File: config.mk
export PLATFORM = asap7
export DESIGN_NAME = stack_register
export DESIGN_NICKNAME = d
export VERILOG_FILES = /design/src/rtl/stack_pkg.sv /design/src/rtl/stack_mem.sv /design/src/rtl/stack_register.sv
export SDC_FILE = /design/constraint.sdc
export NUM_CORES = 1
export LEC_CHECK = 0
export ABC_AREA = 1
export ABC_CLOCK_PERIOD_IN_PS = 310
export BUFFER_PORTS_ARGS = -buffer_cell BUFx4_ASAP7_75t_R
export CAP_MARGIN = 10
export CORE_ASPECT_RATIO = 0.5
export CORE_MARGIN = 1
export CORE_UTILIZATION = 55
export CORNER = TC
export CTS_CLUSTER_SIZE = 8
export DETAILED_ROUTE_END_ITERATION = 10
export GPL_ROUTABILITY_DRIVEN = 0
export MAX_ROUTING_LAYER = M5
export PLACE_DENSITY_LB_ADDON = 0.12
export SETUP_SLACK_MARGIN = 2.0
export SLEW_MARGIN = 20
export SYNTH_ARGS = -nofsm -noshare
export SYNTH_HDL_FRONTEND = slang
export SYNTH_HIERARCHICAL = 1
export SYNTH_MINIMUM_KEEP_SIZE = 0
export SYNTH_SLANG_ARGS = --single-unit
File: constraint.sdc
# times in ps, capacitances in fF
create_clock -name clk -period 310 [get_ports clk]
set_input_delay 62 -clock clk [delete_from_list [all_inputs] [get_ports clk]]
set_output_delay 62 -clock clk [all_outputs]
set_load 2 [all_outputs]
File: src/rtl/stack_pkg.sv
// Shared types for the LIFO register stack: operation encoding and its decode.
package stack_pkg;

   typedef enum logic [1:0] {
      OP_NOP     = 2'b00,
      OP_POP     = 2'b01,
      OP_PUSH    = 2'b10,
      OP_REPLACE = 2'b11
   } stack_op_t;

   function automatic stack_op_t decode_op(input logic push, input logic pop);
      return stack_op_t'({push, pop});
   endfunction

endpackage

File: src/rtl/stack_mem.sv
// DEPTH x n backing store: one synchronous write port, one asynchronous read port.
module stack_mem #(
   parameter int n     = 8,
   parameter int DEPTH = 4
) (
   input  logic                     clk,
   input  logic                     we,
   input  logic [$clog2(DEPTH)-1:0] waddr,
   input  logic [n-1:0]             wdata,
   input  logic [$clog2(DEPTH)-1:0] raddr,
   output logic [n-1:0]             rdata
);

   logic [n-1:0] mem [DEPTH];

   always_ff @(posedge clk) begin
      if (we)
         mem[waddr] <= wdata;
   end

   assign rdata = mem[raddr];

endmodule

File: src/rtl/stack_register.sv
// LIFO register stack: registered top-of-stack, entry count and sticky error flags.
module stack_register
   import stack_pkg::*;
#(
   parameter int n     = 8,
   parameter int DEPTH = 4
) (
   input  logic                       clk,
   input  logic                       rst,
   input  logic [n-1:0]               data,
   input  logic                       push,
   input  logic                       pop,
   input  logic                       clr_err,
   output logic [n-1:0]               dataOut,
   output logic [$clog2(DEPTH+1)-1:0] count,
   output logic                       empty,
   output logic                       full,
   output logic                       overflow,
   output logic                       underflow
);

   localparam int CW = $clog2(DEPTH+1);
   localparam int AW = $clog2(DEPTH);

   stack_op_t       op;
   logic [CW-1:0]   next_count;
   logic [n-1:0]    next_top;
   logic            next_overflow;
   logic            next_underflow;
   logic            mem_we;
   logic [AW-1:0]   mem_waddr;
   logic [AW-1:0]   mem_raddr;
   logic [n-1:0]    mem_rdata;

   assign op    = decode_op(push, pop);
   assign empty = (count == '0);
   assign full  = (count == CW'(DEPTH));

   // Memory mirrors every live entry, top included, so a pop can refill
   // the top register from the slot just below it (count-2).
   assign mem_raddr = AW'(count - CW'(2));

   always_comb begin
      next_count     = count;
      next_top       = dataOut;
      next_overflow  = clr_err ? 1'b0 : overflow;
      next_underflow = clr_err ? 1'b0 : underflow;
      mem_we         = 1'b0;
      mem_waddr      = AW'(count);
      case (op)
         OP_PUSH: begin
            if (full) begin
               next_overflow = 1'b1;
            end else begin
               mem_we     = 1'b1;
               next_top   = data;
               next_count = count + CW'(1);
            end
         end
         OP_POP: begin
            if (empty) begin
               next_underflow = 1'b1;
            end else begin
               next_count = count - CW'(1);
               next_top   = (count == CW'(1)) ? '0 : mem_rdata;
            end
         end
         OP_REPLACE: begin
            mem_we   = 1'b1;
            next_top = data;
            if (empty)
               next_count = CW'(1);
            else
               mem_waddr = AW'(count - CW'(1));
         end
         default: ;
      endcase
   end

   always_ff @(posedge clk) begin
      if (rst) begin
         count     <= '0;
         dataOut   <= '0;
         overflow  <= 1'b0;
         underflow <= 1'b0;
      end else begin
         count     <= next_count;
         dataOut   <= next_top;
         overflow  <= next_overflow;
         underflow <= next_underflow;
      end
   end

   stack_mem #(
      .n     (n),
      .DEPTH (DEPTH)
   ) u_mem (
      .clk   (clk),
      .we    (mem_we && !rst),
      .waddr (mem_waddr),
      .wdata (data),
      .raddr (mem_raddr),
      .rdata (mem_rdata)
   );

endmodule

File: asap7_excerpts/config.mk
# From asap7/config.mk (excerpt)
# A value set with ?= is a default, which the design's own settings replace.
export DONT_USE_CELLS          = *x1p*_ASAP7* *xp*_ASAP7*
export DONT_USE_CELLS          += SDF* ICG*
export MIN_ROUTING_LAYER       ?= M2
export MIN_CLK_ROUTING_LAYER   ?= M4
export MAX_ROUTING_LAYER       ?= M7
File: asap7_excerpts/tech.lef
# From asap7/lef/asap7_tech_1x_201209.lef (excerpt)
LAYER M2
  TYPE ROUTING ;
  DIRECTION HORIZONTAL ;
  WIDTH 0.018 ;
  PITCH 0.045 0.036 ;
END M2
LAYER M3
  TYPE ROUTING ;
  DIRECTION VERTICAL ;
  PITCH 0.036 ;
  WIDTH 0.018 ;
END M3
LAYER M4
  TYPE ROUTING ;
  DIRECTION HORIZONTAL ;
  PITCH 0.048 ;
  WIDTH 0.024 ;
END M4
LAYER M5
  TYPE ROUTING ;
  DIRECTION VERTICAL ;
  PITCH 0.048 ;
  WIDTH 0.024 ;
END M5
LAYER M6
  TYPE ROUTING ;
  DIRECTION HORIZONTAL ;
  PITCH 0.064 ;
  WIDTH 0.032 ;
END M6
LAYER M7
  TYPE ROUTING ;
  DIRECTION VERTICAL ;
  PITCH 0.064 ;
  WIDTH 0.032 ;
  TYPE ROUTING ;
  DIRECTION VERTICAL ;
END M7
# From asap7/lef/asap7sc7p5t_28_R_1x_220121a.lef (excerpt)
SITE asap7sc7p5t
  CLASS CORE ;
  SIZE 0.054 BY 0.270 ;
END asap7sc7p5t
File: asap7_excerpts/setRC.tcl
# From asap7/setRC.tcl (excerpt)
# Resistance in kohm and capacitance in fF, per um of wire. Final timing uses extracted values instead.
set_layer_rc -layer M2 -resistance 4.62311E-02 -capacitance 1.84542E-01
set_layer_rc -layer M3 -resistance 3.63251E-02 -capacitance 1.53955E-01
set_layer_rc -layer M4 -resistance 2.03083E-02 -capacitance 1.89434E-01
set_layer_rc -layer M5 -resistance 1.93005E-02 -capacitance 1.71593E-01
set_layer_rc -layer M6 -resistance 1.18619E-02 -capacitance 1.76146E-01
set_layer_rc -layer M7 -resistance 1.25311E-02 -capacitance 1.47030E-01
set_wire_rc -signal -resistance 3.23151E-02 -capacitance 1.73323E-01
set_wire_rc -clock -resistance 5.13971E-02 -capacitance 1.44549E-01
File: asap7_excerpts/cells.lib
/* Excerpt of the cell library that the flow read, with its values unchanged. It holds, for a
   selection of cell families, the type with the most total area after synthesis of the first run.
   It also covers part of the worst setup path after layout of the first run. Some of that path's
   arcs have their delay table, with only the index points near the path's slews and loads. Where
   several tables fit an arc's edges, the slowest sets its delay; tables that set no delay on this
   path are left out. Units and nominal conditions, the same in each file, are given once.
   Everything else is left out. */
/* asap7/lib/NLDM/asap7sc7p5t_AO_RVT_TT_nldm_211120.lib.gz */
library (asap7sc7p5t_AO_RVT_TT_nldm_211120) {
  delay_model : table_lookup;
  capacitive_load_unit (1,ff);
  leakage_power_unit : "1pW";
  time_unit : "1ps";
  voltage_unit : "1V";
  nom_temperature : 25;
  nom_voltage : 0.7;
  operating_conditions (PVT_0P7V_25C) {
    process : 1;
    temperature : 25;
    voltage : 0.7;
  }
  lu_table_template (delay_template_7x7_x1) {
    variable_1 : input_net_transition;
    variable_2 : total_output_net_capacitance;
  }
  cell (AO21x1_ASAP7_75t_R) {
    area : 0.08748;
    pin (Y) {
      direction : output;
      function : "(A1 * A2) + (B)";
      timing () {
        related_pin : "B";
        timing_sense : positive_unate;
        timing_type : combinational;
        when : "(!A1 * A2)";
        cell_rise (delay_template_7x7_x1) {
          index_1 ("5, 10");
          index_2 ("2.88, 5.76, 11.52");
          values ( \
            "22.6744, 34.1131, 56.8478", \
            "24.4576, 35.9069, 58.6537" \
          );
        }
      }
    }
    pin (A1) {
      direction : input;
      capacitance : 0.556025;
    }
    pin (A2) {
      direction : input;
      capacitance : 0.57002;
    }
    pin (B) {
      direction : input;
      capacitance : 0.570737;
    }
  }
}
/* asap7/lib/NLDM/asap7sc7p5t_INVBUF_RVT_TT_nldm_220122.lib.gz */
library (asap7sc7p5t_INVBUF_RVT_TT_nldm_211120) {
  lu_table_template (delay_template_7x7_x1) {
    variable_1 : input_net_transition;
    variable_2 : total_output_net_capacitance;
  }
  cell (BUFx3_ASAP7_75t_R) {
    area : 0.08748;
    pin (Y) {
      direction : output;
      function : "A";
      timing () {
        related_pin : "A";
        timing_sense : positive_unate;
        timing_type : combinational;
        cell_fall (delay_template_7x7_x1) {
          index_1 ("20, 40");
          index_2 ("2.88, 5.76, 11.52");
          values ( \
            "24.2364, 27.9728, 34.4761", \
            "30.5576, 34.4179, 41.1153" \
          );
        }
      }
    }
    pin (A) {
      direction : input;
      capacitance : 0.62959;
    }
  }
  cell (BUFx6f_ASAP7_75t_R) {
    area : 0.1458;
    pin (Y) {
      direction : output;
      function : "A";
      timing () {
        related_pin : "A";
        timing_sense : positive_unate;
        timing_type : combinational;
        cell_rise (delay_template_7x7_x1) {
          index_1 ("20, 40, 80");
          index_2 ("23.04, 46.08, 92.16");
          values ( \
            "34.3126, 49.7557, 80.5637", \
            "39.4574, 54.9336, 85.8037", \
            "46.4557, 61.9693, 92.7839" \
          );
        }
      }
    }
    pin (A) {
      direction : input;
      capacitance : 1.20287;
    }
  }
  cell (INVx1_ASAP7_75t_R) {
    area : 0.04374;
    pin (Y) {
      direction : output;
      function : "!A";
      timing () {
        related_pin : "A";
        timing_sense : negative_unate;
        timing_type : combinational;
        cell_rise (delay_template_7x7_x1) {
          index_1 ("10, 20, 40");
          index_2 ("0.72, 1.44, 2.88");
          values ( \
            "8.69936, 11.6159, 17.3129", \
            "11.5932, 15.2686, 21.1646", \
            "15.6899, 20.6986, 28.2361" \
          );
        }
      }
    }
    pin (A) {
      direction : input;
      capacitance : 0.619928;
    }
  }
}
/* asap7/lib/NLDM/asap7sc7p5t_OA_RVT_TT_nldm_211120.lib.gz */
library (asap7sc7p5t_OA_RVT_TT_nldm_211120) {
  lu_table_template (delay_template_7x7_x1) {
    variable_1 : input_net_transition;
    variable_2 : total_output_net_capacitance;
  }
  cell (OA21x2_ASAP7_75t_R) {
    area : 0.10206;
    pin (Y) {
      direction : output;
      function : "(A1 * B) + (A2 * B)";
      timing () {
        related_pin : "B";
        timing_sense : positive_unate;
        timing_type : combinational;
        when : "(A1 * !A2)";
        cell_rise (delay_template_7x7_x1) {
          index_1 ("10, 20, 40");
          index_2 ("1.44, 2.88");
          values ( \
            "22.9436, 26.6196", \
            "25.2324, 28.9025", \
            "29.2952, 33.0099" \
          );
        }
      }
    }
    pin (A1) {
      direction : input;
      capacitance : 0.554684;
    }
    pin (A2) {
      direction : input;
      capacitance : 0.584891;
    }
    pin (B) {
      direction : input;
      capacitance : 0.572654;
    }
  }
  cell (OAI21x1_ASAP7_75t_R) {
    area : 0.11664;
    leakage_power () {
      value : 140.085;
    }
    pin (Y) {
      direction : output;
      function : "(!A1 * !A2) + (!B)";
    }
    pin (A1) {
      direction : input;
      capacitance : 1.1124;
    }
    pin (A2) {
      direction : input;
      capacitance : 0.952497;
    }
    pin (B) {
      direction : input;
      capacitance : 1.25069;
    }
  }
}
/* asap7/lib/NLDM/asap7sc7p5t_SEQ_RVT_TT_nldm_220123.lib */
library (asap7sc7p5t_SEQ_RVT_TT_nldm_220123) {
  lu_table_template (delay_template_7x7) {
    variable_1 : input_net_transition;
    variable_2 : total_output_net_capacitance;
  }
  cell (DFFHQNx1_ASAP7_75t_R) {
    area : 0.2916;
    leakage_power () {
      value : 229.737;
    }
    pin (QN) {
      direction : output;
      function : "IQN";
      timing () {
        related_pin : "CLK";
        timing_sense : non_unate;
        timing_type : rising_edge;
        cell_fall (delay_template_7x7) {
          index_1 ("10, 20, 40");
          index_2 ("2.88, 5.76");
          values ( \
            "60.6831, 73.1098", \
            "63.9543, 76.3841", \
            "69.5821, 82.014" \
          );
        }
      }
    }
    pin (CLK) {
      direction : input;
      capacitance : 0.474736;
    }
    pin (D) {
      direction : input;
      capacitance : 0.558822;
    }
    ff (IQN,IQNN) {
      clocked_on : "CLK";
      next_state : "!D";
    }
  }
}
/* asap7/lib/NLDM/asap7sc7p5t_SIMPLE_RVT_TT_nldm_211120.lib.gz */
library (asap7sc7p5t_SIMPLE_RVT_TT_nldm_211120) {
  lu_table_template (delay_template_7x7_x1) {
    variable_1 : input_net_transition;
    variable_2 : total_output_net_capacitance;
  }
  cell (NAND2x2_ASAP7_75t_R) {
    area : 0.1458;
    pin (Y) {
      direction : output;
      function : "(!A) + (!B)";
      timing () {
        related_pin : "A";
        timing_sense : negative_unate;
        timing_type : combinational;
        cell_fall (delay_template_7x7_x1) {
          index_1 ("20, 40, 80");
          index_2 ("5.76, 11.52, 23.04");
          values ( \
            "17.5274, 25.8367, 42.3793", \
            "21.4643, 30.6183, 47.2899", \
            "27.0578, 38.0637, 56.6664" \
          );
        }
      }
    }
    pin (A) {
      direction : input;
      capacitance : 1.92205;
    }
    pin (B) {
      direction : input;
      capacitance : 2.03952;
    }
  }
  cell (NOR2x1_ASAP7_75t_R) {
    area : 0.08748;
    leakage_power () {
      value : 82.0628;
    }
    pin (Y) {
      direction : output;
      function : "(!A * !B)";
    }
    pin (A) {
      direction : input;
      capacitance : 1.00136;
    }
    pin (B) {
      direction : input;
      capacitance : 1.01718;
    }
  }
}
After elaboration in Yosys (flattened, before gate mapping)
Memories as Yosys holds them, arrays and structs flattened. Cells that the tools add are included. W data, S select, Z words.

Register bits: 13. RAM bits: 32. Input bits: 13. Output and inout bits: 15. Memories: 1.

Memories: u_mem.mem (words 4, width 8, read ports 1, clocked after memory_dff 0, write ports 1, line stack_mem.sv:14) `logic [n-1:0] mem [DEPTH];`.

Add/subtract/negate cells: 3. Eq/ne operators: 8. Multiplexer cells: 20. Reduce and logical (&&, ||, !) cells: 6.

Operator list (number): $mux W8 (3); $pmux W8 S3 (1); $mux W1 (9); $mux W3 (3); $pmux W3 S3 (1); $ne A2 B2 Y1 const B (3); $eq A2 B2 Y1 const B (2); $mux W2 (2); $reduce_and A4 Y1 (1); $add A3 B1 Y3 const B (1); $eq A3 B1 Y1 const B (1); $eq A3 B3 Y1 const B (1); $logic_not A3 Y1 (1); $reduce_and A3 Y1 (1); $reduce_bool A3 Y1 (1); $sub A3 B1 Y3 const B (1); $eq A2 B1 Y1 const B (1); $pmux W1 S2 (1); $sub A2 B2 Y2 const B (1); $logic_and A1 B1 Y1 (1); $logic_not A1 Y1 (1).

Depth between registers and ports, before layout
Gate-level depths: netlist of the first run.

Word-level depth: 6. Gate-level depth with buffers: 11.

Cells and area by module
Netlist of the first run, hierarchy kept.

Modules (own cells, without submodules): stack_mem (instances 1, cells each 231, area an instance 29.029 um^2, seq. area each 9.331 um^2); stack_register (instances 1, cells each 122, area an instance 14.128 um^2, seq. area each 3.791 um^2).

Worst setup path before layout of the first run
OpenSTA, ideal clock, no wires.

Kind: reg-to-reg. Start point: register count[1]. End point: memory u_mem.mem[2][0]. Setup time: 20.3 ps. Data arrival time: 262.9 ps. Data required time: 289.7 ps. Slack: 26.7 ps. Cell stages (with the launch flop): 11. Path buffers: 2. Period minus slack after synthesis: 283.3 ps. Cell sequence: DFFHQNx1 > BUFx6f > NAND2x2 > NOR2x1 > INVx1 > OA21x2 > INVx2 > NOR2x2 > BUFx12f > NAND3x1 > NAND2x2.

Cells in the longest elaborated chain, start to end: 6. Elaborated cells on any way between the ends: 10.

Ends and longest elaborated chain: start, declared (line stack_register.sv:15) `output logic [$clog2(DEPTH+1)-1:0] count,`; start signal, assigned (line stack_register.sv:87) `count <= next_count;`; $eq A3 B3 Y1 (line stack_register.sv:37) `assign full = (count == CW'(DEPTH));`; named net full (line stack_register.sv:17) `output logic full,`; $mux W1 (line stack_register.sv:52) `if (full) begin`; $pmux W1 S2 (line stack_register.sv:50) `case (op)`; $logic_and A1 B1 Y1 (line stack_register.sv:99) `.we (mem_we && !rst),`; $mux W1 (line stack_mem.sv:17) `if (we)`; $mux W1 (implied by the code) (line stack_mem.sv:18) `mem[waddr] <= wdata;`; end, declared (line stack_mem.sv:14).

The timed path passes the listed nets, and every way through them passes these cells.

Worst setup path in the final report of the first run
Start point: register count[1]. End point: memory u_mem.mem[3][6].

Elaborated cells on any way between the ends: 10.

RTL lines: $sub A3 B1 Y3 / $logic_not A3 Y1 (equally long branches) (line stack_register.sv:74, stack_register.sv:36); $mux W2 (line stack_register.sv:71) `if (empty)`; $mux W2 (*) (line stack_register.sv:50); named net mem_waddr[1] (line stack_register.sv:31) `logic [AW-1:0] mem_waddr;`.

Mark *: on every way through the listed nets, which the timed path passes. The rest lies on a longest branch.

Cells and area after synthesis of the first run, for the excerpt's cell types
Cells by type: DFFHQNx1 (number 45, total area 13.122 um^2); OAI21x1 (number 80, total area 9.331 um^2); NOR2x1 (number 49, total area 4.287 um^2); INVx1 (number 64, total area 2.799 um^2); BUFx6f (number 9, total area 1.312 um^2); NAND2x2 (number 8, total area 1.166 um^2); AO21x1 (number 4, total area 0.350 um^2); OA21x2 (number 2, total area 0.204 um^2); BUFx3 (number 2, total area 0.175 um^2); types not in the excerpt (16) (number 90, total area 10.410 um^2); all cells (number 353, total area 43.157 um^2).

Worst setup path after layout of the first run, arc by arc
Loads are pin plus wire capacitance. Wire resistance can move a delay away from a plain table lookup.

Kind: reg-to-reg. Clock arrival at the launching flip-flop: 57.6 ps.

Arc by arc: DFFHQNx1 (arc CLK to QN, edge in and out rise to fall, input wire delay 0.0 ps, slew at the input 26.1 ps, fanout 3, load capacitance 3.35 fF, cell delay 67.6 ps); BUFx3 (arc A to Y, edge in and out fall to fall, input wire delay 0.2 ps, slew at the input 38.7 ps, fanout 6, load capacitance 6.01 fF, cell delay 34.0 ps); INVx1 (arc A to Y, edge in and out fall to rise, input wire delay 0.1 ps, slew at the input 19.5 ps, fanout 3, load capacitance 2.66 fF, cell delay 20.0 ps); OA21x2 (arc B to Y, edge in and out rise to rise, input wire delay 0.1 ps, slew at the input 27.9 ps, fanout 1, load capacitance 0.75 fF, cell delay 25.1 ps); AO21x1 (arc B to Y, edge in and out rise to rise, input wire delay 0.1 ps, slew at the input 9.7 ps, fanout 2, load capacitance 4.48 fF, cell delay 30.5 ps); BUFx6f (arc A to Y, edge in and out rise to rise, input wire delay 0.3 ps, slew at the input 44.9 ps, fanout 25, load capacitance 34.61 fF, cell delay 43.0 ps); NAND2x2 (arc A to Y, edge in and out rise to fall, input wire delay 10.4 ps, slew at the input 68.5 ps, fanout 8, load capacitance 9.32 fF, cell delay 31.3 ps); OAI21x1 (arc A2 to Y, edge in and out fall to rise, input wire delay 1.6 ps, slew at the input 42.7 ps, fanout 1, load capacitance 0.71 fF, cell delay 18.1 ps).

Data arrival time: 339.9 ps. Data required time: 355.0 ps. Slack: 15.1 ps.

==> run_summary.xml, run 1 <==
<?xml version="1.0" encoding="UTF-8"?>
<metrics>
  <group name="outcome">
    <metric name="run_status" unit="">completed</metric>
  </group>
  <group name="synthesis">
    <metric name="ys_warn_count" unit="">33</metric>
    <metric name="post_synth_inst_count" unit="">353</metric>
    <metric name="yosys_register_bits" unit="">45</metric>
    <metric name="synth_xor_xnor_area_share" unit="">0</metric>
    <metric name="synthesis.area" unit="µm²">43.16</metric>
    <metric name="synth_area_per_cell" unit="µm²">0.1223</metric>
    <metric name="largest_family_of_logic_cells_by_synthesized_area" unit="">compound AO/OA/AOI/OAI gates</metric>
    <metric name="synth_ff_type" unit="">DFFHQNx1_ASAP7_75t_R</metric>
    <metric name="synth_fp_nets" unit="">366</metric>
    <metric name="area_fraction_in_compound_gates_after_synthesis" unit="">0.2885</metric>
    <metric name="synth_async_sr_flop_share" unit="">0</metric>
    <metric name="synth_cell_type_count" unit="">25</metric>
    <metric name="synth_simple_gate_area_frac" unit="">0.2679</metric>
    <metric name="post_synth_fa_ha_maj_area_fraction" unit="">0</metric>
    <metric name="synth.yosys.seq_area_share" unit="">0.3041</metric>
  </group>
  <group name="critical_path">
    <metric name="crit_arrival" unit="ps">340</metric>
    <metric name="critPathLaunchType" unit="">register</metric>
    <metric name="worstSetupEndpointType" unit="">register</metric>
    <metric name="timing.setup.critical_path_class" unit="">register to register</metric>
    <metric name="cell_with_the_biggest_individual_delay_on_the_critical_path" unit="">DFFHQNx1_ASAP7_75t_R</metric>
    <metric name="critical_path_peak_fanout" unit="">25</metric>
    <metric name="cp_data_required_time" unit="ps">355</metric>
    <metric name="timing.critical_path.cells" unit="">BUFx3 &gt; INVx1 &gt; OA21x2 &gt; AO21x1 &gt; BUFx6f &gt; NAND2x2 &gt; OAI21x1</metric>
    <metric name="r2r_cells" unit="">7</metric>
    <metric name="critical-path-max-stage-delay" unit="ps">68</metric>
  </group>
  <group name="floorplanning">
    <metric name="io_pins" unit="">28</metric>
    <metric name="die_y" unit="µm">8.264</metric>
    <metric name="die_width" unit="µm">14.53</metric>
    <metric name="fp-row-count" unit="">22</metric>
    <metric name="fp.dieArea" unit="µm²">120.1</metric>
    <metric name="floorplan.initialDensity" unit="">0.5824</metric>
    <metric name="core" unit="µm²">74.10</metric>
  </group>
  <group name="global_routing">
    <metric name="grt_pass1_vias" unit="">2860</metric>
    <metric name="grt_first_pass_wirelength" unit="µm">1320</metric>
    <metric name="global_route.overflow_total" unit="">0</metric>
    <metric name="largest_net_degree_at_the_start_of_global_routing" unit="">26</metric>
    <metric name="track_usage" unit="">0.1131</metric>
  </group>
  <group name="sta">
    <metric name="worst_slew_margin_rel" unit="">0.6916</metric>
    <metric name="finalCriticalPeriod" unit="ps">294.9</metric>
    <metric name="setup_ws" unit="ps">15.06</metric>
    <metric name="timing.setup.tns" unit="ps">0</metric>
    <metric name="finalHoldViolations" unit="">0</metric>
    <metric name="grt_setup_unrepaired" unit="">no</metric>
    <metric name="period_utilisation_layout" unit="">0.9514</metric>
    <metric name="worst_slew_pin_slew" unit="ps">98.67</metric>
    <metric name="fmax" unit="MHz">3391</metric>
    <metric name="fin_worst_skew" unit="ps">3.268</metric>
    <metric name="max_slew_vio_count" unit="">0</metric>
    <metric name="finalSetupViolCount" unit="">0</metric>
  </group>
  <group name="run">
    <metric name="maxCapViolCount" unit="">0</metric>
  </group>
  <group name="final_layout">
    <metric name="layout_commonest_cell" unit="">OAI21x1_ASAP7_75t_R</metric>
    <metric name="layout_common_cells" unit="">80 x OAI21x1_ASAP7_75t_R, 64 x INVx1_ASAP7_75t_R, 49 x NOR2x1_ASAP7_75t_R</metric>
    <metric name="antennaDiodeCount" unit="">0</metric>
    <metric name="finalNetCount" unit="">394</metric>
    <metric name="area_delta_synth_final" unit="%">8.378</metric>
    <metric name="final-instance-count-excl-fill" unit="">425</metric>
    <metric name="post-route-util" unit="">0.6312</metric>
    <metric name="final_layout_size_suffix_gt1_frac" unit="">0.2178</metric>
    <metric name="final_design_area_no_fill" unit="µm²">46.77</metric>
  </group>
  <group name="place">
    <metric name="dp_hpwl" unit="µm">589.9</metric>
    <metric name="pre_cts_slack" unit="ps">4.618</metric>
    <metric name="place.detailed.instances" unit="">418</metric>
    <metric name="total_cell_area_at_the_placement_stage" unit="µm²">45.99</metric>
    <metric name="io_buffer_count" unit="">27</metric>
  </group>
  <group name="power">
    <metric name="power-per-cell-area" unit="mW/mm²">17600</metric>
    <metric name="pwr-share-clk" unit="">0.124</metric>
    <metric name="ir_worst_vdd" unit="mV">5.988</metric>
    <metric name="power.static_leakage" unit="nW">36.73</metric>
    <metric name="power.share.combinational" unit="">0.472</metric>
    <metric name="switching_power" unit="W">0.0003477</metric>
    <metric name="seq_power_share" unit="">0.404</metric>
    <metric name="power.switching_fraction" unit="">0.4224</metric>
    <metric name="internal_power" unit="W">0.0004754</metric>
  </group>
  <group name="cts">
    <metric name="clock_sink_count" unit="">45</metric>
    <metric name="clockRootBuffer" unit="">BUFx4_ASAP7_75t_R</metric>
    <metric name="post_cts_hold_buffer_count" unit="">0</metric>
    <metric name="post_cts_resized" unit="">0</metric>
    <metric name="worst_skew_pair.late_latency" unit="ps">58</metric>
    <metric name="htree_num_levels" unit="">2</metric>
    <metric name="cts_tree" unit="">built</metric>
    <metric name="clk_transition_reported_paths" unit="ps">26</metric>
    <metric name="post_cts.repair.setup_buffers" unit="">0</metric>
    <metric name="cts_inserted_buffers" unit="">5</metric>
    <metric name="cts.path.max_buffers" unit="">2</metric>
  </group>
  <group name="min_path">
    <metric name="holdCritPathClass" unit="">primary input to register</metric>
    <metric name="min_delay_path_depth" unit="">3</metric>
  </group>
  <group name="route">
    <metric name="first_pass_iters" unit="">3</metric>
    <metric name="vias_per_cell" unit="">6.673</metric>
    <metric name="detail_route.wl_per_cell" unit="µm">1.868</metric>
    <metric name="dr.first_iter.drc_count" unit="">29</metric>
    <metric name="total_wirelength_of_the_detailed_routed_design" unit="µm">794</metric>
    <metric name="route.vias.total" unit="">2836</metric>
    <metric name="drt_antenna_net_count" unit="">0</metric>
    <metric name="final_routed_drc_violation_total" unit="">0</metric>
  </group>
</metrics>
==> cell usage after synthesis, types with 3 or more instances <==
| cell type | number | share of area |
|---|---|---|
| AND2x2_ASAP7_75t_R | 4 | 0.0081 |
| AO21x1_ASAP7_75t_R | 4 | 0.0081 |
| AOI21x1_ASAP7_75t_R | 11 | 0.030 |
| BUFx2_ASAP7_75t_R | 3 | 0.0051 |
| BUFx6f_ASAP7_75t_R | 9 | 0.030 |
| DFFHQNx1_ASAP7_75t_R | 45 | 0.30 |
| INVx1_ASAP7_75t_R | 64 | 0.065 |
| INVx2_ASAP7_75t_R | 6 | 0.0081 |
| NAND2x1_ASAP7_75t_R | 26 | 0.053 |
| NAND2x2_ASAP7_75t_R | 8 | 0.027 |
| NAND3x1_ASAP7_75t_R | 17 | 0.063 |
| NOR2x1_ASAP7_75t_R | 49 | 0.099 |
| NOR2x2_ASAP7_75t_R | 4 | 0.014 |
| OA22x2_ASAP7_75t_R | 8 | 0.027 |
| OAI21x1_ASAP7_75t_R | 80 | 0.22 |
==> final cells by class <==
cell class / instances / area (µm²)
sequential: 45 / 13.12
clock buffer: 6 / 0.7144
tap: 44 / 1.283
multi-input combinational: 216 / 24.01
clock inverter: 1 / 0.07290
fill: 397 / 27.32
inverter: 73 / 3.441
timing repair buffer: 40 / 4.126
==> state kept, by name (all words and copies together) (netlist names) <==
signal	flops
u_mem/mem	32
dataOut	8
overflow	1
count	3
underflow	1
==> path summary, 6_finish.rpt <==
path | from | end | slack (ps)
max | count[1] | u_mem/mem[3][6] | 15
min | rst | count[0] | 32
min reg2reg | u_mem/mem[3][0] | u_mem/mem[3][0] | 65
max reg2reg | count[1] | u_mem/mem[3][6] | 15
==> power by group through the flow <==
stage / clock network, W / registers (W) / logic [W]
6_report: 0.000102 / 0.000333 / 0.000388
5_1_grt: 0.000107 / 0.000337 / 0.000408
4_1_cts: 0.000102 / 0.000333 / 0.000389
3_5_place_dp: 0 / 0.000342 / 0.000387
3_3_place_gp: 0 / 0.000341 / 0.000381
2_1_floorplan: 0 / 0.000335 / 0.000349
==> cell families (layout without fill, tap and decap cells) <==
family,after synthesis,count (layout)
AND/OR/NAND/NOR,110,110
AO/OA/AOI/OAI,106,106
buffers and inverters,92,120
flip-flops,45,45
==> layer usage <==
| metal | routed length [µm] | GRT usage | vias up |
|---|---|---|---|
| M7 | 0 | - | - |
| M6 | 0 | - | 0 |
| M5 | 12 | 0.01474 | 0 |
| M4 | 66 | 0.03044 | 16 |
| M3 | 360 | 0.1651 | 128 |
| M2 | 355 | 0.2113 | 1537 |
| M1 | - | - | 1155 |
==> critical path, delay by kind of cell (launching register included) <==
family	cells	cell delay (ps)
AO/OA/AOI/OAI	3	74
AND/OR/NAND/NOR	1	31
flip-flops	1	68
buffers and inverters	3	97
==> metrics by stage <==
| step | power (W) | hold slack, ps |
|---|---|---|
| finish | 0.0008232 | 32.28 |
| global route | 0.0008517 | 31.10 |
| CTS | 0.0008245 | 31.96 |
| detailed placement | 0.0007288 | 65.75 |
| global placement | 0.0007218 | 64.98 |
| floorplan | 0.0006841 | 63.83 |
Power figures use the tool's default switching activity.
==> inputs of run 2 (changes only) <==
PLACE_DENSITY = 0.84   (was unset)
PLACE_DENSITY_LB_ADDON = unset   (was 0.12)
==> run_summary.xml, run 2 (same netlist as run 1, synthesis figures left out) <==
<?xml version="1.0" encoding="UTF-8"?>
<metrics>
  <group name="outcome">
    <metric name="run_status" unit="">completed</metric>
  </group>
  <group name="floorplanning">
    <metric name="fp.dieArea" unit="µm²">120.1</metric>
    <metric name="die_y" unit="µm">8.264</metric>
    <metric name="io_pins" unit="">28</metric>
    <metric name="core" unit="µm²">74.10</metric>
    <metric name="fp-row-count" unit="">22</metric>
    <metric name="die_width" unit="µm">14.53</metric>
    <metric name="floorplan.initialDensity" unit="">0.5824</metric>
  </group>
  <group name="sta">
    <metric name="fmax" unit="MHz">3426</metric>
    <metric name="timing.setup.tns" unit="ps">0</metric>
    <metric name="finalSetupViolCount" unit="">0</metric>
    <metric name="fin_worst_skew" unit="ps">3.345</metric>
    <metric name="period_utilisation_layout" unit="">0.9417</metric>
    <metric name="worst_slew_pin_slew" unit="ps">95.97</metric>
    <metric name="finalHoldViolations" unit="">0</metric>
    <metric name="grt_setup_unrepaired" unit="">no</metric>
    <metric name="worst_slew_margin_rel" unit="">0.7001</metric>
    <metric name="finalCriticalPeriod" unit="ps">291.9</metric>
    <metric name="max_slew_vio_count" unit="">0</metric>
  </group>
  <group name="route">
    <metric name="detail_route.wl_per_cell" unit="µm">1.754</metric>
    <metric name="m4_wirelength" unit="µm">46</metric>
    <metric name="dr.first_iter.drc_count" unit="">36</metric>
    <metric name="route.vias.total" unit="">2839</metric>
    <metric name="final_routed_drc_violation_total" unit="">0</metric>
    <metric name="route.layer.m2.wl" unit="µm">311</metric>
    <metric name="first_pass_iters" unit="">3</metric>
    <metric name="drt_antenna_net_count" unit="">0</metric>
    <metric name="total_wirelength_of_the_detailed_routed_design" unit="µm">747</metric>
    <metric name="vias_per_cell" unit="">6.664</metric>
    <metric name="m3_layer_wire_length_in_the_routed_design" unit="µm">370</metric>
  </group>
  <group name="global_routing">
    <metric name="global_route.overflow_total" unit="">0</metric>
    <metric name="largest_net_degree_at_the_start_of_global_routing" unit="">26</metric>
    <metric name="grt_first_pass_wirelength" unit="µm">1269</metric>
    <metric name="grt_pass1_vias" unit="">2798</metric>
    <metric name="track_usage" unit="">0.1072</metric>
  </group>
  <group name="cts">
    <metric name="clockRootBuffer" unit="">BUFx4_ASAP7_75t_R</metric>
    <metric name="post_cts_resized" unit="">0</metric>
    <metric name="post_cts.repair.setup_buffers" unit="">0</metric>
    <metric name="cts_inserted_buffers" unit="">5</metric>
    <metric name="htree_num_levels" unit="">2</metric>
    <metric name="worst_skew_pair.late_latency" unit="ps">57</metric>
    <metric name="clk_transition_reported_paths" unit="ps">25</metric>
    <metric name="clock_sink_count" unit="">45</metric>
    <metric name="post_cts_hold_buffer_count" unit="">0</metric>
    <metric name="cts.path.max_buffers" unit="">2</metric>
    <metric name="cts_tree" unit="">built</metric>
  </group>
  <group name="critical_path">
    <metric name="r2r_cells" unit="">7</metric>
    <metric name="crit-reg2reg-capture" unit="">u_mem/mem[2][1]</metric>
    <metric name="critPathLaunchType" unit="">register</metric>
    <metric name="critical_path_peak_fanout" unit="">16</metric>
    <metric name="timing.setup.critical_path_class" unit="">register to register</metric>
    <metric name="crit_arrival" unit="ps">337</metric>
    <metric name="setup.reg_to_reg.worst_slack" unit="ps">18</metric>
    <metric name="rr_startpoint" unit="">count[1]</metric>
    <metric name="worstSetupEndpointType" unit="">register</metric>
    <metric name="cp_data_required_time" unit="ps">355</metric>
  </group>
  <group name="final_layout">
    <metric name="fill_cells" unit="">384</metric>
    <metric name="antennaDiodeCount" unit="">0</metric>
    <metric name="area_delta_synth_final" unit="%">8.479</metric>
    <metric name="multi_input_area" unit="µm²">24.01</metric>
    <metric name="final_layout_size_suffix_gt1_frac" unit="">0.2199</metric>
    <metric name="final_design_area_no_fill" unit="µm²">46.82</metric>
    <metric name="post-route-util" unit="">0.6318</metric>
    <metric name="largest_register" unit="">u_mem/mem</metric>
    <metric name="layout_common_cells" unit="">80 x OAI21x1_ASAP7_75t_R, 64 x INVx1_ASAP7_75t_R, 49 x NOR2x1_ASAP7_75t_R</metric>
    <metric name="layout.area.seq" unit="µm²">13.12</metric>
    <metric name="layout_commonest_cell" unit="">OAI21x1_ASAP7_75t_R</metric>
    <metric name="flip_flop_count_of_the_largest_register_after_layout" unit="">32</metric>
    <metric name="biggest_regs" unit="">u_mem/mem (32), dataOut (8), count (3)</metric>
    <metric name="finalNetCount" unit="">394</metric>
  </group>
  <group name="place">
    <metric name="dp_hpwl" unit="µm">578.7</metric>
    <metric name="io_buffer_count" unit="">27</metric>
    <metric name="total_cell_area_at_the_placement_stage" unit="µm²">46.04</metric>
  </group>
  <group name="min_path">
    <metric name="worstHoldEndpoint" unit="">overflow</metric>
    <metric name="min_delay_path_depth" unit="">3</metric>
    <metric name="timing.hold.worst.start" unit="">clr_err</metric>
    <metric name="holdCritPathClass" unit="">primary input to register</metric>
  </group>
  <group name="power">
    <metric name="finalPower" unit="W">0.0008165</metric>
    <metric name="power-per-cell-area" unit="mW/mm²">17440</metric>
    <metric name="ir_worst_vdd" unit="mV">5.633</metric>
    <metric name="power.static_leakage" unit="nW">36.77</metric>
  </group>
  <group name="run">
    <metric name="maxCapViolCount" unit="">0</metric>
  </group>
</metrics>
-- run 2: changes by cell type in the layout (fill, tap and decap cells not counted) --
cell,previous run,this run
BUFx3_ASAP7_75t_R,9,8
BUFx10_ASAP7_75t_R,1,0
BUFx2_ASAP7_75t_R,0,1
BUFx6f_ASAP7_75t_R,4,5
BUFx4f_ASAP7_75t_R,0,1
-- run 2: layout make-up --
cell class	count	share of cell area
clock inverter	1	0.001557
sequential	45	0.2803
clock buffer	7	0.01495
inverter	73	0.07350
tap	44	0.02741
multi-input combinational	216	0.5129
timing repair buffer	40	0.08938
-- run 2: critical path, cell delays in order, from the launching register on --
cell and delay (ps):
DFFHQNx1_ASAP7_75t_R 73, AND2x2_ASAP7_75t_R 36, AOI21x1_ASAP7_75t_R 20, AO21x1_ASAP7_75t_R 41
INVx2_ASAP7_75t_R 16, NAND2x2_ASAP7_75t_R 46, OAI21x1_ASAP7_75t_R 26, NAND2x2_ASAP7_75t_R 17
-- run 2: where the power goes --
part           leakage [nW]  internal (W)  switching [W]
clock                 0.878     0.0000397      0.0000570
sequential             10.3      0.000287      0.0000469
combinational          25.6      0.000145       0.000241
total                  36.8      0.000471       0.000345
-- run 2: through the flow --
step | instances | hold WS, ps | setup slack [ps]
6_report | 426 | 34.45 | 18.08
5_1_grt | 426 | 32.99 | 6.662
4_1_cts | 426 | 34.05 | 18.88
3_5_place_dp | 418 | 65.56 | 4.524
3_3_place_gp | 418 | 64.93 | 10.80
2_1_floorplan | 353 | 63.83 | 26.74
-- run 2: worst max-delay path by stage --
stage	endpoint	depth (start not counted)	slack, ps	from
after detailed placement	u_mem/mem[2][1]	8	5	pop
after global routing	u_mem/mem[2][1]	7	7	count[1]
after floorplan	u_mem/mem[2][0]	10	27	count[1]
after CTS	u_mem/mem[2][1]	7	19	count[1]
after global placement	u_mem/mem[2][0]	8	11	pop
final	u_mem/mem[2][1]	7	18	count[1]
-- run 2: metal layers --
metal	global-route usage	part of all wire
M2	0.1868	0.42
M3	0.1736	0.50
M4	0.01621	0.062
M5	0.02049	0.025
M6	-	0
M7	-	0
==> inputs of run 3 (changes only) <==
PLACE_DENSITY = unset   (was 0.84)
PLACE_DENSITY_LB_ADDON = 0.1   (was unset)
REMOVE_ABC_BUFFERS = 1   (was unset)
==> run_summary.xml, run 3 (same netlist as run 1, synthesis figures left out) <==
<?xml version="1.0" encoding="UTF-8"?>
<metrics>
  <group name="global_routing">
    <metric name="use_m3" unit="">0.1375</metric>
    <metric name="global_route.overflow_total" unit="">0</metric>
    <metric name="grt_pass1_vias" unit="">2538</metric>
    <metric name="grt_first_pass_wirelength" unit="µm">1255</metric>
    <metric name="largest_net_degree_at_the_start_of_global_routing" unit="">26</metric>
    <metric name="m2_track_demand_over_resource" unit="">0.2226</metric>
    <metric name="track_usage" unit="">0.1073</metric>
    <metric name="global_route.usage.m4" unit="">0.02383</metric>
    <metric name="grt_busiest_layer" unit="">M2</metric>
  </group>
  <group name="cts">
    <metric name="clockRootBuffer" unit="">BUFx4_ASAP7_75t_R</metric>
    <metric name="clock_sink_count" unit="">45</metric>
    <metric name="post_cts.repair.setup_buffers" unit="">0</metric>
    <metric name="worst_skew_pair.late_latency" unit="ps">58</metric>
    <metric name="clk_transition_reported_paths" unit="ps">26</metric>
    <metric name="post_cts_hold_buffer_count" unit="">0</metric>
    <metric name="post_cts_resized" unit="">0</metric>
    <metric name="cts_tree" unit="">built</metric>
    <metric name="cts.path.max_buffers" unit="">2</metric>
    <metric name="htree_num_levels" unit="">2</metric>
    <metric name="cts_inserted_buffers" unit="">5</metric>
  </group>
  <group name="critical_path">
    <metric name="kind_of_cell_with_the_highest_combined_delay_on_the_critical_path" unit="">simple AND/OR/NAND/NOR gates</metric>
    <metric name="cp_data_required_time" unit="ps">356</metric>
    <metric name="critical-path-max-stage-delay" unit="ps">75</metric>
    <metric name="worstSetupEndpointType" unit="">register</metric>
    <metric name="crit_arrival" unit="ps">342</metric>
    <metric name="timing.critical_path.cells" unit="">AND2x2 &gt; AOI21x1 &gt; AO21x1 &gt; INVx2 &gt; NAND2x2 &gt; OAI21x1 &gt; NAND2x2</metric>
    <metric name="timing.setup.critical_path_class" unit="">register to register</metric>
    <metric name="critical_path_peak_fanout" unit="">16</metric>
    <metric name="cp.buffers_inverters" unit="">1</metric>
    <metric name="timing.critical_path.mode_cell" unit="">NAND2x2_ASAP7_75t_R</metric>
    <metric name="cell_with_the_biggest_individual_delay_on_the_critical_path" unit="">DFFHQNx1_ASAP7_75t_R</metric>
    <metric name="critPathLaunchType" unit="">register</metric>
  </group>
  <group name="final_layout">
    <metric name="finalNetCount" unit="">394</metric>
    <metric name="final-instance-count-excl-fill" unit="">426</metric>
    <metric name="layout_common_cells" unit="">80 x OAI21x1_ASAP7_75t_R, 64 x INVx1_ASAP7_75t_R, 49 x NOR2x1_ASAP7_75t_R</metric>
    <metric name="largest_register" unit="">u_mem/mem</metric>
    <metric name="flip_flop_count_of_the_largest_register_after_layout" unit="">32</metric>
    <metric name="post-route-util" unit="">0.6411</metric>
    <metric name="area_delta_synth_final" unit="%">10.07</metric>
    <metric name="biggest_regs" unit="">u_mem/mem (32), dataOut (8), count (3)</metric>
    <metric name="final_layout_size_suffix_gt1_frac" unit="">0.2199</metric>
    <metric name="final_design_area_no_fill" unit="µm²">47.50</metric>
    <metric name="layout_commonest_cell" unit="">OAI21x1_ASAP7_75t_R</metric>
    <metric name="fill_cells" unit="">408</metric>
    <metric name="antennaDiodeCount" unit="">0</metric>
  </group>
  <group name="sta">
    <metric name="timing.setup.tns" unit="ps">0</metric>
    <metric name="period_utilisation_layout" unit="">0.9556</metric>
    <metric name="finalHoldViolations" unit="">0</metric>
    <metric name="fin_worst_skew" unit="ps">3.784</metric>
    <metric name="fmax" unit="MHz">3376</metric>
    <metric name="finalSetupViolCount" unit="">0</metric>
    <metric name="max_slew_vio_count" unit="">0</metric>
    <metric name="worst_slew_pin_slew" unit="ps">95.58</metric>
    <metric name="fin_hold_ws" unit="ps">33.26</metric>
    <metric name="finalCriticalPeriod" unit="ps">296.2</metric>
    <metric name="grt_setup_unrepaired" unit="">no</metric>
    <metric name="worst_slew_margin_rel" unit="">0.7013</metric>
  </group>
  <group name="power">
    <metric name="power-per-cell-area" unit="mW/mm²">18410</metric>
    <metric name="power.static_leakage" unit="nW">37.99</metric>
    <metric name="ir_worst_vdd" unit="mV">6.512</metric>
  </group>
  <group name="route">
    <metric name="dr.first_iter.drc_count" unit="">50</metric>
    <metric name="total_wirelength_of_the_detailed_routed_design" unit="µm">749</metric>
    <metric name="drt_antenna_net_count" unit="">0</metric>
    <metric name="detail_route.wl_per_cell" unit="µm">1.758</metric>
    <metric name="vias_per_cell" unit="">6.453</metric>
    <metric name="route.vias.total" unit="">2749</metric>
    <metric name="first_pass_iters" unit="">4</metric>
    <metric name="final_routed_drc_violation_total" unit="">0</metric>
  </group>
  <group name="floorplanning">
    <metric name="fp.dieArea" unit="µm²">120.1</metric>
    <metric name="floorplan.initialDensity" unit="">0.5824</metric>
    <metric name="fp-row-count" unit="">22</metric>
    <metric name="die_width" unit="µm">14.53</metric>
    <metric name="die_y" unit="µm">8.264</metric>
    <metric name="io_pins" unit="">28</metric>
    <metric name="core" unit="µm²">74.10</metric>
  </group>
  <group name="outcome">
    <metric name="run_status" unit="">completed</metric>
  </group>
  <group name="run">
    <metric name="maxCapViolCount" unit="">0</metric>
  </group>
  <group name="place">
    <metric name="io_buffer_count" unit="">27</metric>
    <metric name="total_cell_area_at_the_placement_stage" unit="µm²">46.04</metric>
    <metric name="place.detailed.instances" unit="">418</metric>
    <metric name="dp_hpwl" unit="µm">565.5</metric>
  </group>
  <group name="min_path">
    <metric name="holdCritPathClass" unit="">primary input to register</metric>
  </group>
</metrics>
run 3: path summary, 6_finish.rpt:
kind / from / endpoint / slack (ps) / cells after the start
max: count[1] / u_mem/mem[2][0] / 14 / 7
min: clr_err / overflow / 33 / 3
max reg2reg: count[1] / u_mem/mem[2][0] / 14 / 7
min reg2reg: u_mem/mem[3][2] / u_mem/mem[3][2] / 65 / 3
run 3: report_power, final:
| part | switching [W] | internal [W] | total, W | leakage, nW |
|---|---|---|---|---|
| Combinational | 0.000239 | 0.000145 | 0.000385 | 25.6 |
| Clock | 0.0000595 | 0.0000965 | 0.000156 | 2.10 |
| Sequential | 0.0000472 | 0.000287 | 0.000334 | 10.3 |
| Total | 0.000346 | 0.000528 | 0.000875 | 38.0 |
run 3: per-layer routing:
metal,part of all wire,routed length (µm),vias up
M7,0,0,-
M3,0.43,324,115
M6,0,0,0
M4,0.077,58,19
M1,-,-,1156
M2,0.47,350,1459
M5,0.021,16,0
run 3: tightest hold or removal path: stages:
cell and delay, ps:
BUFx4_ASAP7_75t_R 20, INVx1_ASAP7_75t_R 6, AO32x1_ASAP7_75t_R 18
run 3: final cells by class:
type                       instances  area (µm²)  area share
tap                               44       1.283     0.02701
sequential                        45       13.12      0.2762
clock buffer                       8       1.458     0.03069
inverter                          73       3.441     0.07244
timing repair buffer              40       4.184     0.08809
multi-input combinational        216       24.01      0.5055
run 3: per-stage QoR:
stage               total power (W)  setup WS (ps)
detailed placement        0.0007278          4.090
CTS                       0.0008789          17.45
global route              0.0009066          4.941
global placement          0.0007213          6.434
floorplan                 0.0006539         -182.8
finish                    0.0008746          13.76
